File: src/rtl/game_menu_ctrl_pkg.sv
// Shared types and helpers for the game menu controller.
// Holds the FSM state encoding and the index-width rule.
package game_menu_pkg;

    typedef enum logic [2:0] {
        MENU       = 3'd0,
        LAUNCH     = 3'd1,
        WAIT_FRAME = 3'd2,
        PLAY       = 3'd3,
        EXIT_WAIT  = 3'd4
    } state_t;

    localparam int SRC_MENU = 0;

    // A single game index still needs one bit of storage.
    function automatic int clog2_min1(input int n);
        return (n <= 2) ? 1 : $clog2(n);
    endfunction

endpackage

File: src/rtl/game_menu_ctrl_if.sv
// Button/frame inputs and game/video control outputs of the menu controller.
// The master side drives buttons and timing; the slave side is the controller.
interface game_menu_ctrl_if
    import game_menu_pkg::*;
#(
    parameter int N_GAMES = 4
) ();
    localparam int IDX_W = clog2_min1(N_GAMES);

    logic               btn_up;
    logic               btn_down;
    logic               btn_select;
    logic               btn_home;
    logic [N_GAMES-1:0] game_avail;
    logic               frame_tick;
    logic [IDX_W-1:0]   cursor;
    logic [IDX_W-1:0]   active_game;
    logic               in_game;
    logic [N_GAMES-1:0] game_en;
    logic [N_GAMES-1:0] game_rst;
    logic [IDX_W:0]     src_sel;

    modport master (
        output btn_up, btn_down, btn_select, btn_home, game_avail, frame_tick,
        input  cursor, active_game, in_game, game_en, game_rst, src_sel
    );

    modport slave (
        input  btn_up, btn_down, btn_select, btn_home, game_avail, frame_tick,
        output cursor, active_game, in_game, game_en, game_rst, src_sel
    );
endinterface

File: src/rtl/game_menu_ctrl_next_avail.sv
// Circular search for the nearest available game from the current index.
// Wraps modulo N_GAMES; returns the current index when nothing else is available.
module menu_next_avail #(
    parameter int N_GAMES = 4,
    parameter int IDX_W   = 2
) (
    input  logic [IDX_W-1:0]   i_cur,
    input  logic [N_GAMES-1:0] i_avail,
    input  logic               i_dir_up,
    output logic [IDX_W-1:0]   o_next,
    output logic               o_found
);

    function automatic logic [IDX_W-1:0] step_idx(input logic [IDX_W-1:0] cur,
                                                  input int k, input logic up);
        int t;
        t = up ? (int'(cur) + N_GAMES - k) : (int'(cur) + k);
        return IDX_W'(t % N_GAMES);
    endfunction

    // Walk from the farthest distance inward so the nearest hit wins.
    always_comb begin
        o_next  = i_cur;
        o_found = 1'b0;
        for (int k = N_GAMES - 1; k >= 1; k--) begin
            if (i_avail[step_idx(i_cur, k, i_dir_up)]) begin
                o_next  = step_idx(i_cur, k, i_dir_up);
                o_found = 1'b1;
            end
        end
    end

endmodule

File: src/rtl/game_menu_ctrl.sv
// Console menu controller: cursor navigation, timed game reset on launch,
// and frame-aligned switching of the video source into and out of a game.
module game_menu_ctrl
    import game_menu_pkg::*;
#(
    parameter int N_GAMES    = 4,
    parameter int RST_CYCLES = 16
) (
    input  logic            clk_100,
    input  logic            reset,
    game_menu_ctrl_if.slave bus
);
    localparam int IDX_W = clog2_min1(N_GAMES);
    localparam int CNT_W = $clog2(RST_CYCLES + 1);

    state_t             r_state;
    logic [IDX_W-1:0]   r_cursor;
    logic [IDX_W-1:0]   r_active;
    logic [CNT_W-1:0]   r_rst_cnt;
    logic               r_up_q, r_down_q, r_sel_q, r_home_q;
    logic               r_in_game;
    logic [N_GAMES-1:0] r_game_en;
    logic [N_GAMES-1:0] r_game_rst;
    logic [IDX_W:0]     r_src_sel;

    logic               w_press_up, w_press_down, w_press_sel, w_press_home;
    logic               w_nav;
    logic               w_found;
    logic [IDX_W-1:0]   w_next_idx;
    logic [N_GAMES-1:0] w_active_oh;

    assign w_press_up   = bus.btn_up     & ~r_up_q;
    assign w_press_down = bus.btn_down   & ~r_down_q;
    assign w_press_sel  = bus.btn_select & ~r_sel_q;
    assign w_press_home = bus.btn_home   & ~r_home_q;
    // Simultaneous up and down cancel each other.
    assign w_nav        = w_press_up ^ w_press_down;
    assign w_active_oh  = N_GAMES'(1) << r_active;

    menu_next_avail #(
        .N_GAMES (N_GAMES),
        .IDX_W   (IDX_W)
    ) u_next_avail (
        .i_cur    (r_cursor),
        .i_avail  (bus.game_avail),
        .i_dir_up (w_press_up),
        .o_next   (w_next_idx),
        .o_found  (w_found)
    );

    // Outputs are updated on the transitions that change them, so every
    // output is a register aligned with r_state.
    always_ff @(posedge clk_100) begin
        if (reset) begin
            r_state    <= MENU;
            r_cursor   <= '0;
            r_active   <= '0;
            r_rst_cnt  <= '0;
            r_up_q     <= 1'b0;
            r_down_q   <= 1'b0;
            r_sel_q    <= 1'b0;
            r_home_q   <= 1'b0;
            r_in_game  <= 1'b0;
            r_game_en  <= '0;
            r_game_rst <= '1;
            r_src_sel  <= (IDX_W+1)'(SRC_MENU);
        end else begin
            r_up_q   <= bus.btn_up;
            r_down_q <= bus.btn_down;
            r_sel_q  <= bus.btn_select;
            r_home_q <= bus.btn_home;
            case (r_state)
                MENU: begin
                    if (w_press_sel && bus.game_avail[r_cursor]) begin
                        r_active  <= r_cursor;
                        r_rst_cnt <= CNT_W'(RST_CYCLES - 1);
                        r_state   <= LAUNCH;
                    end else if (w_nav && w_found) begin
                        r_cursor <= w_next_idx;
                    end
                end
                LAUNCH: begin
                    if (w_press_home) begin
                        r_state <= EXIT_WAIT;
                    end else if (r_rst_cnt == '0) begin
                        r_game_rst <= ~w_active_oh;
                        r_state    <= WAIT_FRAME;
                    end else begin
                        r_rst_cnt <= r_rst_cnt - CNT_W'(1);
                    end
                end
                WAIT_FRAME: begin
                    if (w_press_home) begin
                        r_game_rst <= '1;
                        r_state    <= EXIT_WAIT;
                    end else if (bus.frame_tick) begin
                        r_game_en <= w_active_oh;
                        r_in_game <= 1'b1;
                        r_src_sel <= (IDX_W+1)'(r_active) + (IDX_W+1)'(1);
                        r_state   <= PLAY;
                    end
                end
                PLAY: begin
                    // Video keeps showing the game until the exit frame boundary.
                    if (w_press_home) begin
                        r_game_en  <= '0;
                        r_in_game  <= 1'b0;
                        r_game_rst <= '1;
                        r_state    <= EXIT_WAIT;
                    end
                end
                EXIT_WAIT: begin
                    if (bus.frame_tick) begin
                        r_src_sel <= (IDX_W+1)'(SRC_MENU);
                        r_state   <= MENU;
                    end
                end
                default: r_state <= MENU;
            endcase
        end
    end

    assign bus.cursor      = r_cursor;
    assign bus.active_game = r_active;
    assign bus.in_game     = r_in_game;
    assign bus.game_en     = r_game_en;
    assign bus.game_rst    = r_game_rst;
    assign bus.src_sel     = r_src_sel;

endmodule
File: src/flat_wrapper.sv
// flat-port wrapper written by rule: the top's interface ports become plain ports
module game_menu_ctrl_flat import game_menu_pkg::*;
#(
    parameter int N_GAMES    = 4,
    parameter int RST_CYCLES = 16
)
  (clk_100, reset, bus_btn_up, bus_btn_down, bus_btn_select, bus_btn_home, bus_game_avail, bus_frame_tick, bus_cursor, bus_active_game, bus_in_game, bus_game_en, bus_game_rst, bus_src_sel);
  game_menu_ctrl_if #(.N_GAMES(N_GAMES)) bus_i ();
  input  logic clk_100;
  input  logic reset;
  input wire logic [$bits(bus_i.btn_up)-1:0] bus_btn_up;
  input wire logic [$bits(bus_i.btn_down)-1:0] bus_btn_down;
  input wire logic [$bits(bus_i.btn_select)-1:0] bus_btn_select;
  input wire logic [$bits(bus_i.btn_home)-1:0] bus_btn_home;
  input wire logic [$bits(bus_i.game_avail)-1:0] bus_game_avail;
  input wire logic [$bits(bus_i.frame_tick)-1:0] bus_frame_tick;
  output wire logic [$bits(bus_i.cursor)-1:0] bus_cursor;
  output wire logic [$bits(bus_i.active_game)-1:0] bus_active_game;
  output wire logic [$bits(bus_i.in_game)-1:0] bus_in_game;
  output wire logic [$bits(bus_i.game_en)-1:0] bus_game_en;
  output wire logic [$bits(bus_i.game_rst)-1:0] bus_game_rst;
  output wire logic [$bits(bus_i.src_sel)-1:0] bus_src_sel;
  assign bus_i.btn_up = bus_btn_up;
  assign bus_i.btn_down = bus_btn_down;
  assign bus_i.btn_select = bus_btn_select;
  assign bus_i.btn_home = bus_btn_home;
  assign bus_i.game_avail = bus_game_avail;
  assign bus_i.frame_tick = bus_frame_tick;
  assign bus_cursor = bus_i.cursor;
  assign bus_active_game = bus_i.active_game;
  assign bus_in_game = bus_i.in_game;
  assign bus_game_en = bus_i.game_en;
  assign bus_game_rst = bus_i.game_rst;
  assign bus_src_sel = bus_i.src_sel;
  game_menu_ctrl #(.N_GAMES(N_GAMES), .RST_CYCLES(RST_CYCLES)) u_core (.clk_100(clk_100), .reset(reset), .bus(bus_i));
endmodule
File: config.mk
export PLATFORM = asap7
export DESIGN_NAME = game_menu_ctrl_flat
export DESIGN_NICKNAME = d
export VERILOG_FILES = /design/src/rtl/game_menu_ctrl_pkg.sv /design/src/rtl/game_menu_ctrl_if.sv /design/src/rtl/game_menu_ctrl_next_avail.sv /design/src/rtl/game_menu_ctrl.sv /design/src/flat_wrapper.sv
export SDC_FILE = /design/constraint.sdc
export NUM_CORES = 1
export LEC_CHECK = 0
export BUFFER_PORTS_ARGS = -buffer_cell BUFx3_ASAP7_75t_R
export CAP_MARGIN = 30
export CORE_MARGIN = 1.2
export CORE_UTILIZATION = 50
export CORNER = TC
export DETAILED_ROUTE_END_ITERATION = 8
export PLACE_DENSITY = 0.73
export SLEW_MARGIN = 20
export SYNTH_ARGS = -nofsm -noshare
export SYNTH_HDL_FRONTEND = slang
export SYNTH_SLANG_ARGS = --single-unit
File: constraint.sdc
# times in ps, capacitances in fF
create_clock -name clk_100 -period 440 [get_ports clk_100]
set_clock_uncertainty 10 [all_clocks]
set_input_delay 22 -clock clk_100 [delete_from_list [all_inputs] [get_ports clk_100]]
set_output_delay 22 -clock clk_100 [all_outputs]
set_load 1 [all_outputs]
==> results_dict.tcl, run 1 <==
set metrics [dict create \
    count_of_synthesis_stage_warnings_from_yosys 1 \
    cts_tree "done" \
    netlist_instances 186 \
    top_post_synthesis_cells_by_count "DFFHQNx1_ASAP7_75t_R (28), INVx1_ASAP7_75t_R (24), NAND2x1_ASAP7_75t_R (20)" \
    mappedNetlistNets 197 \
    clock_power_share 0.119 \
    layout.nets 233 \
    clk_latency_ps 52 \
    dieArea_um2 85.7 \
    total_leakage_power_nw 25.1 \
    worst_setup_hold_path_clk_slew_ps 45 \
    final.setup.tns_ps 0 \
    post_detailed_route_count_of_antenna_violating_nets 0 \
    die-height_um 9.26 \
    cp_max_fo 11 \
    drt-wirelength-per-cell_um 1.53 \
    worst_path_largest_cell_delay_ps 118 \
    share_seq_of_total_power 0.406 \
    htree_levels 1 \
    clockBufferDepth 2 \
    synth_area_leaders "DFFHQNx1_ASAP7_75t_R (35%), NAND2x1_ASAP7_75t_R (7.4%), AND2x2_ASAP7_75t_R (5.2%)" \
    critical_path.startpoint_type "flop" \
    netlist.area_leader.share 0.347 \
    first_global_vias 1578 \
    detailroute.via_count 1695 \
    comb_power_share 0.475 \
    filler_cell_count 241 \
    critical-path-top-delay-family "flip-flops" \
    floorplan.initialDensity 0.534 \
    crit_start "u_core.bus.cursor[0]" \
    numClockSinks 28 \
    hp-start "bus_btn_up" \
    critPathSlowestCell "DFFHQNx1_ASAP7_75t_R" \
    top_level_ports 27 \
    synth_area_um2 23.5 \
    gp_congestion 0.522 \
    syn2layout_area_growth_pct 16.9 \
    post_layout_nonfiller_instances 269 \
    io_buffers 26 \
    finalSetupViolations 0 \
    largest_net_degree_at_the_start_of_global_routing 19 \
    synth.most_common_cell "DFFHQNx1_ASAP7_75t_R" \
    synth_cell_types 38 \
    run_status "completed" \
    cells_along_the_critical_path "NAND2x1 > OA211x2 > OR4x2 > NAND2x2 > OA21x2 > OA211x2" \
    drt_pass1_iterations 3 \
    synth_sequential_area_ratio 0.347 \
    worst_setup_path_end_kind "flop" \
    remaining_drc_errors 0 \
    slew_at_the_pin_with_the_worst_max_slew_slack_ps 137 \
    cts-buffers-inserted 3 \
    drt_iter0_markers 20 \
    slew_violations 0 \
    antenna_cells 0 \
    worstSetupPathType "reg2reg" \
    worst_path_most_repeated_cell "OA211x2_ASAP7_75t_R" \
    core_area_um2 44.1 \
    power_density_mw_per_mm2 10200 \
    min_period_over_period 0.784 \
    hold_viol 0 \
    cts_setup_buffers 0 \
    yosys.area.top_type "DFFHQNx1_ASAP7_75t_R" \
    timing.max_slew.rel_slack 0.571 \
    power_switching_share 0.380 \
    postSynth.topFlopCell "DFFHQNx1_ASAP7_75t_R" \
    dp_hpwl_um 321 \
    cap_violations 0 \
    worstPathRequired_ps 471 \
    chipWidth_um 9.26 \
    mean_post_synth_cell_area_um2 0.127 \
    netSwitchingPower_w 0.000107 \
    drt_wl_total_um 411 \
    grt_pass1_wl_um 687 \
    worst-endpoint-arrival_ps 376 \
    hold_class "in2reg" \
    ir_worst_vdd_mv 2.30 \
    grt_setup_unrepaired "false" \
    synth.ff_latch_count 28 \
    postSynth.asyncResetShare 0 \
    clock_tree.root_cell "BUFx2_ASAP7_75t_R" \
    global_route.overflow_total 0 \
    dpl.cell_count 254 \
    period_minus_slack_ps 345 \
    globalRouteTotalUtil 0.0593 \
    fraction_of_layout_instances_using_a_drive_strength_above_1 0.421 \
    rows 24 \
    reg2reg_from "u_core.bus.cursor[0]" \
    max_clk_rate_mhz 2900 \
    avgViaCountPerCell 6.30 \
    cellInternalPower_w 0.000175 \
    cp_num_buf_inv 0 \
]
==> cell type report <==
type                    instances  area [um2]  area share
repair buffers                 37        3.08       0.112
well taps                      48        1.40      0.0509
clock buffers                   4       0.335      0.0122
flip-flops and latches         28        8.16       0.297
inverters                      27        1.33      0.0482
multi-input cells             125        13.2       0.480
==> metrics by stage <==
stage	area, um2	total power [W]	utilization	setup slack, ps	hold WS (ps)
floorplan	23.5	0.000238	-	157	19.0
global placement	26.4	0.000247	0.598	110	36.0
detailed placement	26.4	0.000249	0.598	101	36.2
CTS	27.5	0.000281	0.624	97.8	5.09
global route	27.5	0.000291	0.624	84.6	3.41
finish	27.5	0.000282	0.624	95.1	5.76
==> logic make-up after synthesis <==
group                  Yosys count  share of synthesized area
AND/OR/NAND/NOR                 72                      0.296
XOR/XNOR                         4                     0.0279
AO/OA/AOI/OAI                   49                      0.238
buffers and inverters           33                     0.0917
flip-flops                      28                      0.347
==> power by group through the flow <==
stage          registers (W)  logic, W  clock network [W]
3_5_place_dp        0.000118  0.000131                  0
2_1_floorplan       0.000109  0.000129                  0
4_1_cts             0.000114  0.000133          0.0000339
5_1_grt             0.000116  0.000140          0.0000357
3_3_place_gp        0.000118  0.000130                  0
6_report            0.000114  0.000134          0.0000335
==> flip-flops by register name, summed over array words and instances, names as in the netlist <==
register,count
u_core.bus.active_game,2
u_core.bus.cursor,2
u_core.bus.game_en,4
u_core.bus.game_rst,4
u_core.bus.in_game,1
u_core.bus.src_sel,3
u_core.r_down_q,1
u_core.r_home_q,1
u_core.r_rst_cnt,5
u_core.r_sel_q,1
u_core.r_state,3
u_core.r_up_q,1
==> path summary, 6_finish.rpt <==
| check | endpoint | slack [ps] | cells after the start |
|---|---|---|---|
| worst min register to register | u_core.r_rst_cnt[4] | 46 | 1 |
| worst min-delay path | u_core.r_up_q | 6 | 4 |
| worst max-delay path | u_core.r_rst_cnt[3] | 95 | 6 |
| worst max register to register | u_core.r_rst_cnt[3] | 95 | 6 |
==> placed cells by master (no fill, tap or decap) <==
| cell type | instances |
|---|---|
| DFFHQNx1_ASAP7_75t_R | 28 |
| BUFx3_ASAP7_75t_R | 26 |
| INVx1_ASAP7_75t_R | 24 |
| NAND2x1_ASAP7_75t_R | 20 |
| AND2x2_ASAP7_75t_R | 14 |
| AO21x1_ASAP7_75t_R | 14 |
| BUFx2_ASAP7_75t_R | 14 |
| OA21x2_ASAP7_75t_R | 12 |
| OA211x2_ASAP7_75t_R | 9 |
| NOR2x1_ASAP7_75t_R | 8 |
| AND3x1_ASAP7_75t_R | 8 |
| OR4x1_ASAP7_75t_R | 5 |
| OR3x1_ASAP7_75t_R | 4 |
| OAI22x1_ASAP7_75t_R | 4 |
| AOI211x1_ASAP7_75t_R | 3 |
| OR3x2_ASAP7_75t_R | 2 |
| AOI22x1_ASAP7_75t_R | 2 |
| OR4x2_ASAP7_75t_R | 2 |
| XNOR2x2_ASAP7_75t_R | 2 |
| OR2x2_ASAP7_75t_R | 2 |
| INVx8_ASAP7_75t_R | 1 |
| AND2x6_ASAP7_75t_R | 1 |
| INVx2_ASAP7_75t_R | 1 |
| INVx3_ASAP7_75t_R | 1 |
| AND3x4_ASAP7_75t_R | 1 |
| AND2x4_ASAP7_75t_R | 1 |
| NAND2x2_ASAP7_75t_R | 1 |
| NOR3x1_ASAP7_75t_R | 1 |
| OR5x1_ASAP7_75t_R | 1 |
| AOI21x1_ASAP7_75t_R | 1 |
| OA31x2_ASAP7_75t_R | 1 |
| XNOR2x1_ASAP7_75t_R | 1 |
| XOR2x2_ASAP7_75t_R | 1 |
| AO22x1_ASAP7_75t_R | 1 |
| NAND3x1_ASAP7_75t_R | 1 |
| AO32x1_ASAP7_75t_R | 1 |
| OAI21x1_ASAP7_75t_R | 1 |
| BUFx4f_ASAP7_75t_R | 1 |
==> worst min-delay path: cells and delay by family <==
kind / cells / cell delay, ps
AND/OR/NAND/NOR: 1 / 19
buffers and inverters: 3 / 49
==> metal layers <==
| layer | share of wire | up-vias | global-route usage | wire [um] |
|---|---|---|---|---|
| M7 | 0 | - | 0 | 0 |
| M6 | 0 | 0 | 0 | 0 |
| M4 | 0.073 | 15 | 0.0192 | 30 |
| M1 | - | 697 | - | - |
| M3 | 0.50 | 77 | 0.122 | 204 |
| M5 | 0.027 | 0 | 0.0127 | 11 |
| M2 | 0.40 | 906 | 0.133 | 164 |
==> timing repair <==
| item | CTS | global route |
|---|---|---|
| hold endpoints to repair | 15 | 0 |
| hold buffers | 11 | 0 |
| gates resized for setup | 0 | 0 |
| setup endpoints to repair | 0 | 0 |
(Power assumes the default switching activity.)
==> inputs of run 2 (changes only) <==
==> constraint.sdc (replaced) <==
# times in ps, capacitances in fF
create_clock -name clk_100 -period 330 [get_ports clk_100]
set_clock_uncertainty 10 [all_clocks]
set_input_delay 16.5 -clock clk_100 [delete_from_list [all_inputs] [get_ports clk_100]]
set_output_delay 16.5 -clock clk_100 [all_outputs]
set_load 1 [all_outputs]
==> run 2 against run 1 <==
Against the previous run:
- non-clock buffer count grew 6
- via count shrank 1.9%
- clock power grew 24%
- first-iteration DRC count grew 45%
==> results_dict.tcl, run 2 (synthesis results as in run 1) <==
set metrics [dict create \
    cp_max_fo 6 \
    wl_m3_um 206 \
    worst_reg_to_reg_path_cell_count 6 \
    largest_register_ffs 5 \
    global_route.overflow_total 0 \
    worst_setup_path_end_kind "flop" \
    finalSetupViolations 0 \
    numClockSinks 28 \
    critPathSlowestCell "DFFHQNx1_ASAP7_75t_R" \
    reg2reg_from "u_core.bus.cursor[0]" \
    post_detailed_route_count_of_antenna_violating_nets 0 \
    mostFrequentLayoutCell "BUFx3_ASAP7_75t_R" \
    top_level_ports 27 \
    clock_tree.root_cell "BUFx2_ASAP7_75t_R" \
    syn2layout_area_growth_pct 18.8 \
    timing.max_slew.rel_slack 0.657 \
    core_area_um2 44.1 \
    chipWidth_um 9.26 \
    worst-endpoint-arrival_ps 351 \
    worst-r2r-setup-slack_ps 10 \
    filler_cell_count 240 \
    cts_setup_buffers 0 \
    detailroute.via_count 1662 \
    slew_at_the_pin_with_the_worst_max_slew_slack_ps 110 \
    holdPathEnd "u_core.bus.cursor[0]" \
    wl_m4_um 25 \
    first_global_vias 1659 \
    critical-path-top-delay-family "simple AND/OR/NAND/NOR gates" \
    rows 24 \
    max_clk_rate_mhz 3130 \
    hold_class "in2reg" \
    remaining_drc_errors 0 \
    grt_pass1_wl_um 713 \
    hp-start "bus_game_avail[3]" \
    ff_latch_area_um2 8.16 \
    top_register "u_core.r_rst_cnt" \
    dp_hpwl_um 328 \
    hold_viol 0 \
    layout.cells.most_common_list "BUFx3_ASAP7_75t_R (29), DFFHQNx1_ASAP7_75t_R (28), INVx1_ASAP7_75t_R (24), NAND2x1_ASAP7_75t_R (20), BUFx2_ASAP7_75t_R (17)" \
    drt_pass1_iterations 2 \
    io_buffers 26 \
    worst_path_largest_cell_delay_ps 100 \
    cp_num_buf_inv 0 \
    min_period_over_period 0.969 \
    worst_path_most_repeated_cell "OA211x2_ASAP7_75t_R" \
    power_density_mw_per_mm2 13500 \
    clockBufferDepth 2 \
    largest_net_degree_at_the_start_of_global_routing 19 \
    period_minus_slack_ps 320 \
    fraction_of_layout_instances_using_a_drive_strength_above_1 0.436 \
    drt_wl_total_um 416 \
    floorplan.initialDensity 0.534 \
    total_of_cells_resized_after_clock_tree_synthesis 0 \
    htree_levels 1 \
    slew_violations 0 \
    total_leakage_power_nw 25.8 \
    critical_path.startpoint_type "flop" \
    final.setup.tns_ps 0 \
    clk_latency_ps 52 \
    layout.nets 239 \
    ir_worst_vdd_mv 2.88 \
    cts_hold_bufs 13 \
    gp_congestion 0.536 \
    cap_violations 0 \
    cts_tree "done" \
    dieArea_um2 85.7 \
    antenna_cells 0 \
    run_status "completed" \
    worstPathRequired_ps 361 \
    die-height_um 9.26 \
    worst_setup_hold_path_clk_slew_ps 48 \
    multiInputGateArea_um2 13.2 \
    highest_layer "M5" \
    cells_along_the_critical_path "NAND2x1 > OA211x2 > OR4x2 > NAND2x2 > OA21x2 > OA211x2" \
    worstSetupPathType "reg2reg" \
    avgViaCountPerCell 6.04 \
    drt-wirelength-per-cell_um 1.51 \
    grt_setup_unrepaired "false" \
    hold_critical_path_depth 4 \
    utilization 0.634 \
    globalRouteTotalUtil 0.0613 \
    r2r-end "u_core.r_rst_cnt[3]" \
    cts-buffers-inserted 3 \
    routedLengthm2_um 174 \
    drt_iter0_markers 29 \
]
## run 2: how the worst max path moves through the flow
stage / slack, ps / end / startpoint / cells past startpoint
6_report: 10 / u_core.r_rst_cnt[3] / u_core.bus.cursor[0] / 6
5_1_grt: 4 / u_core.r_rst_cnt[3] / u_core.bus.cursor[0] / 6
4_1_cts: 13 / u_core.r_rst_cnt[3] / u_core.bus.cursor[0] / 6
3_5_place_dp: 17 / u_core.r_rst_cnt[1] / u_core.bus.cursor[0] / 6
3_3_place_gp: 22 / u_core.r_rst_cnt[1] / u_core.bus.cursor[0] / 6
2_1_floorplan: 47 / u_core.r_rst_cnt[1] / u_core.bus.cursor[0] / 7
## run 2: worst register-to-register path, stage by stage (launching register included)
cell and delay [ps]:
DFFHQNx1_ASAP7_75t_R 100, NAND2x1_ASAP7_75t_R 21, OA211x2_ASAP7_75t_R 42, OR4x2_ASAP7_75t_R 60, NAND2x2_ASAP7_75t_R 26, OA21x2_ASAP7_75t_R 26, OA211x2_ASAP7_75t_R 25
## run 2: area by class of cell
class	instances	share of cell area
Clock buffer	3	0.00782
Clock inverter	1	0.00261
Inverter	27	0.0475
Multi-Input combinational cell	125	0.473
Sequential cell	28	0.292
Tap cell	48	0.0501
Timing Repair Buffer	43	0.127
## run 2: power breakdown
group	switching, W	internal (W)
Combinational	0.0000891	0.0000966
Sequential	0.0000238	0.000125
Clock	0.0000308	0.0000108
Total	0.000144	0.000233
## run 2: through the flow
step	instance area, um2	worst slack (ps)	power (W)	std cells	hold slack, ps
final	27.9	10.2	0.000377	275	7.07
after global routing	27.9	4.35	0.000391	275	6.44
after CTS	27.9	13.3	0.000377	274	0.567
after detailed placement	26.6	17.3	0.000337	257	30.8
after global placement	26.6	21.9	0.000335	257	30.4
after floorplan	23.5	47.1	0.000318	186	13.5
## run 2: layer usage
metal,GRT usage,vias up
M6,0,0
M7,0,-
M1,-,709
M2,0.136,865
M3,0.128,74
M4,0.0178,14
M5,0.0136,0
==> inputs of run 3 (changes only) <==
--- a/config.mk
+++ b/config.mk
@@ -12,6 +12,7 @@
 export CORNER = TC
 export DETAILED_ROUTE_END_ITERATION = 8
 export PLACE_DENSITY = 0.73
+export RECOVER_POWER = 50
 export SLEW_MARGIN = 20
 export SYNTH_ARGS = -nofsm -noshare
 export SYNTH_HDL_FRONTEND = slang
==> constraint.sdc (replaced) <==
# times in ps, capacitances in fF
create_clock -name clk_100 -period 330 [get_ports clk_100]
set_clock_uncertainty 10 [all_clocks]
set_input_delay 0 -clock clk_100 [delete_from_list [all_inputs] [get_ports clk_100]]
set_output_delay 0 -clock clk_100 [all_outputs]
set_load 1 [all_outputs]
==> run 3 against run 2 <==
Against the previous run:
- worst setup slack improved by 0.93 ps
- largest power group unchanged
- wire length is 2.2% higher
- clock power is essentially flat
==> results_dict.tcl, run 3 (synthesis results as in run 1) <==
set metrics [dict create \
    worst_path_most_repeated_cell "OA211x2_ASAP7_75t_R" \
    multiInputGateArea_um2 13.2 \
    first_global_vias 1689 \
    numClockSinks 28 \
    floorplan.initialDensity 0.534 \
    filler_cell_count 246 \
    timing.max_slew.rel_slack 0.657 \
    hold_viol 0 \
    worst_path_largest_cell_delay_ps 100 \
    period_minus_slack_ps 319 \
    detailroute.via_count 1730 \
    global_route.overflow_total 0 \
    syn2layout_area_growth_pct 20.2 \
    cp_max_fo 6 \
    io_buffers 26 \
    gp_congestion 0.536 \
    post_detailed_route_count_of_antenna_violating_nets 0 \
    top_register "u_core.r_rst_cnt" \
    dpl.cell_count 257 \
    rows 24 \
    worstPathRequired_ps 361 \
    critical_path.startpoint_type "flop" \
    layout.cell_area.non_filler_um2 28.3 \
    top_level_ports 27 \
    hold_critical_path_depth 5 \
    grt_setup_unrepaired "false" \
    htree_levels 1 \
    layout.nets 247 \
    cap_violations 0 \
    dp_hpwl_um 328 \
    total_of_cells_resized_after_clock_tree_synthesis 0 \
    chipWidth_um 9.26 \
    drt_wl_total_um 425 \
    worst_reg_to_reg_path_cell_count 6 \
    cts-buffers-inserted 3 \
    clock_tree.root_cell "BUFx2_ASAP7_75t_R" \
    post_layout_nonfiller_instances 283 \
    fraction_of_layout_instances_using_a_drive_strength_above_1 0.455 \
    power_density_mw_per_mm2 13300 \
    slew_at_the_pin_with_the_worst_max_slew_slack_ps 110 \
    layout.cells.most_common_list "BUFx2_ASAP7_75t_R (42), DFFHQNx1_ASAP7_75t_R (28), INVx1_ASAP7_75t_R (24), NAND2x1_ASAP7_75t_R (20)" \
    worst_setup_hold_path_clk_slew_ps 47 \
    cells_along_the_critical_path "NAND2x1 > OA211x2 > OR4x2 > NAND2x2 > OA21x2 > OA211x2" \
    die-height_um 9.26 \
    max_clk_rate_mhz 3140 \
    worst-endpoint-arrival_ps 350 \
    avgViaCountPerCell 6.11 \
    critPathSlowestCell "DFFHQNx1_ASAP7_75t_R" \
    slew_violations 0 \
    grt_pass1_wl_um 719 \
    core_area_um2 44.1 \
    cts_tree "done" \
    dieArea_um2 85.7 \
    final.setup.tns_ps 0 \
    run_status "completed" \
    globalRouteTotalUtil 0.0617 \
    remaining_drc_errors 0 \
    largest_register_ffs 5 \
    worstSetupPathType "reg2reg" \
    worst_setup_path_end_kind "flop" \
    mostFrequentLayoutCell "BUFx2_ASAP7_75t_R" \
    total_leakage_power_nw 25.4 \
    ir_worst_vdd_mv 2.86 \
    drt_pass1_iterations 3 \
    finalSetupViolations 0 \
    clockBufferDepth 2 \
    drt_iter0_markers 38 \
    hold_class "in2reg" \
    clk_latency_ps 52 \
    dpl-instance-area_um2 26.6 \
    ff_latch_area_um2 8.16 \
    min_period_over_period 0.966 \
    drt-wirelength-per-cell_um 1.50 \
    antenna_cells 0 \
    largest_net_degree_at_the_start_of_global_routing 19 \
]
[run 3: changes by cell type in the layout (fill, tap and decap cells not counted)]
| cell | change |
|---|---|
| BUFx3_ASAP7_75t_R | -17 |
| BUFx2_ASAP7_75t_R | +25 |
[run 3: report_power, final]
group | switching (W) | internal, W | leakage (nW)
sequential | 0.0000238 | 0.000125 | 6.19
combinational | 0.0000894 | 0.0000956 | 19.0
clock | 0.0000306 | 0.0000108 | 0.281
[run 3: repair_timing]
item | CTS | global route
setup buffers | 0 | 0
hold buffers | 22 | 0
endpoints found under the hold margin | 19 | 0
[run 3: worst paths after layout]
path	start	end	slack [ps]
min reg2reg	u_core.bus.game_en[2]	u_core.bus.game_en[2]	59
max reg2reg	u_core.bus.cursor[0]	u_core.r_rst_cnt[3]	11
min	bus_btn_down	u_core.r_down_q	4
max	u_core.bus.cursor[0]	u_core.r_rst_cnt[3]	11
[run 3: final cells by class]
type | instances | share of cell area
inverters | 27 | 0.0469
multi-input cells | 125 | 0.467
clock inverters | 1 | 0.00258
repair buffers | 51 | 0.138
clock buffers | 3 | 0.00773
flip-flops and latches | 28 | 0.289
well taps | 48 | 0.0495
[run 3: per-stage QoR]
step	total power (W)	util	setup slack (ps)	hold WS, ps
after floorplan	0.000318	-	47.1	-2.97
after global placement	0.000335	0.604	21.9	13.9
after detailed placement	0.000337	0.604	17.3	14.3
after CTS	0.000379	0.647	13.3	0.776
after global routing	0.000390	0.642	4.49	1.80
final	0.000376	0.642	11.1	3.71
[run 3: metal layers]
layer / vias up / routed length [um] / global-route usage
M1: 725 / - / -
M2: 913 / 180 / 0.136
M3: 78 / 210 / 0.130
M4: 14 / 22 / 0.0159
M5: 0 / 11 / 0.0146
M6: 0 / 0 / 0
M7: - / 0 / 0
[run 3: critical path, delay by kind of cell (launching register included)]
| family | cells | cell delay (ps) |
|---|---|---|
| AND/OR/NAND/NOR | 3 | 105 |
| flip-flops | 1 | 100 |
| AO/OA/AOI/OAI | 3 | 92 |
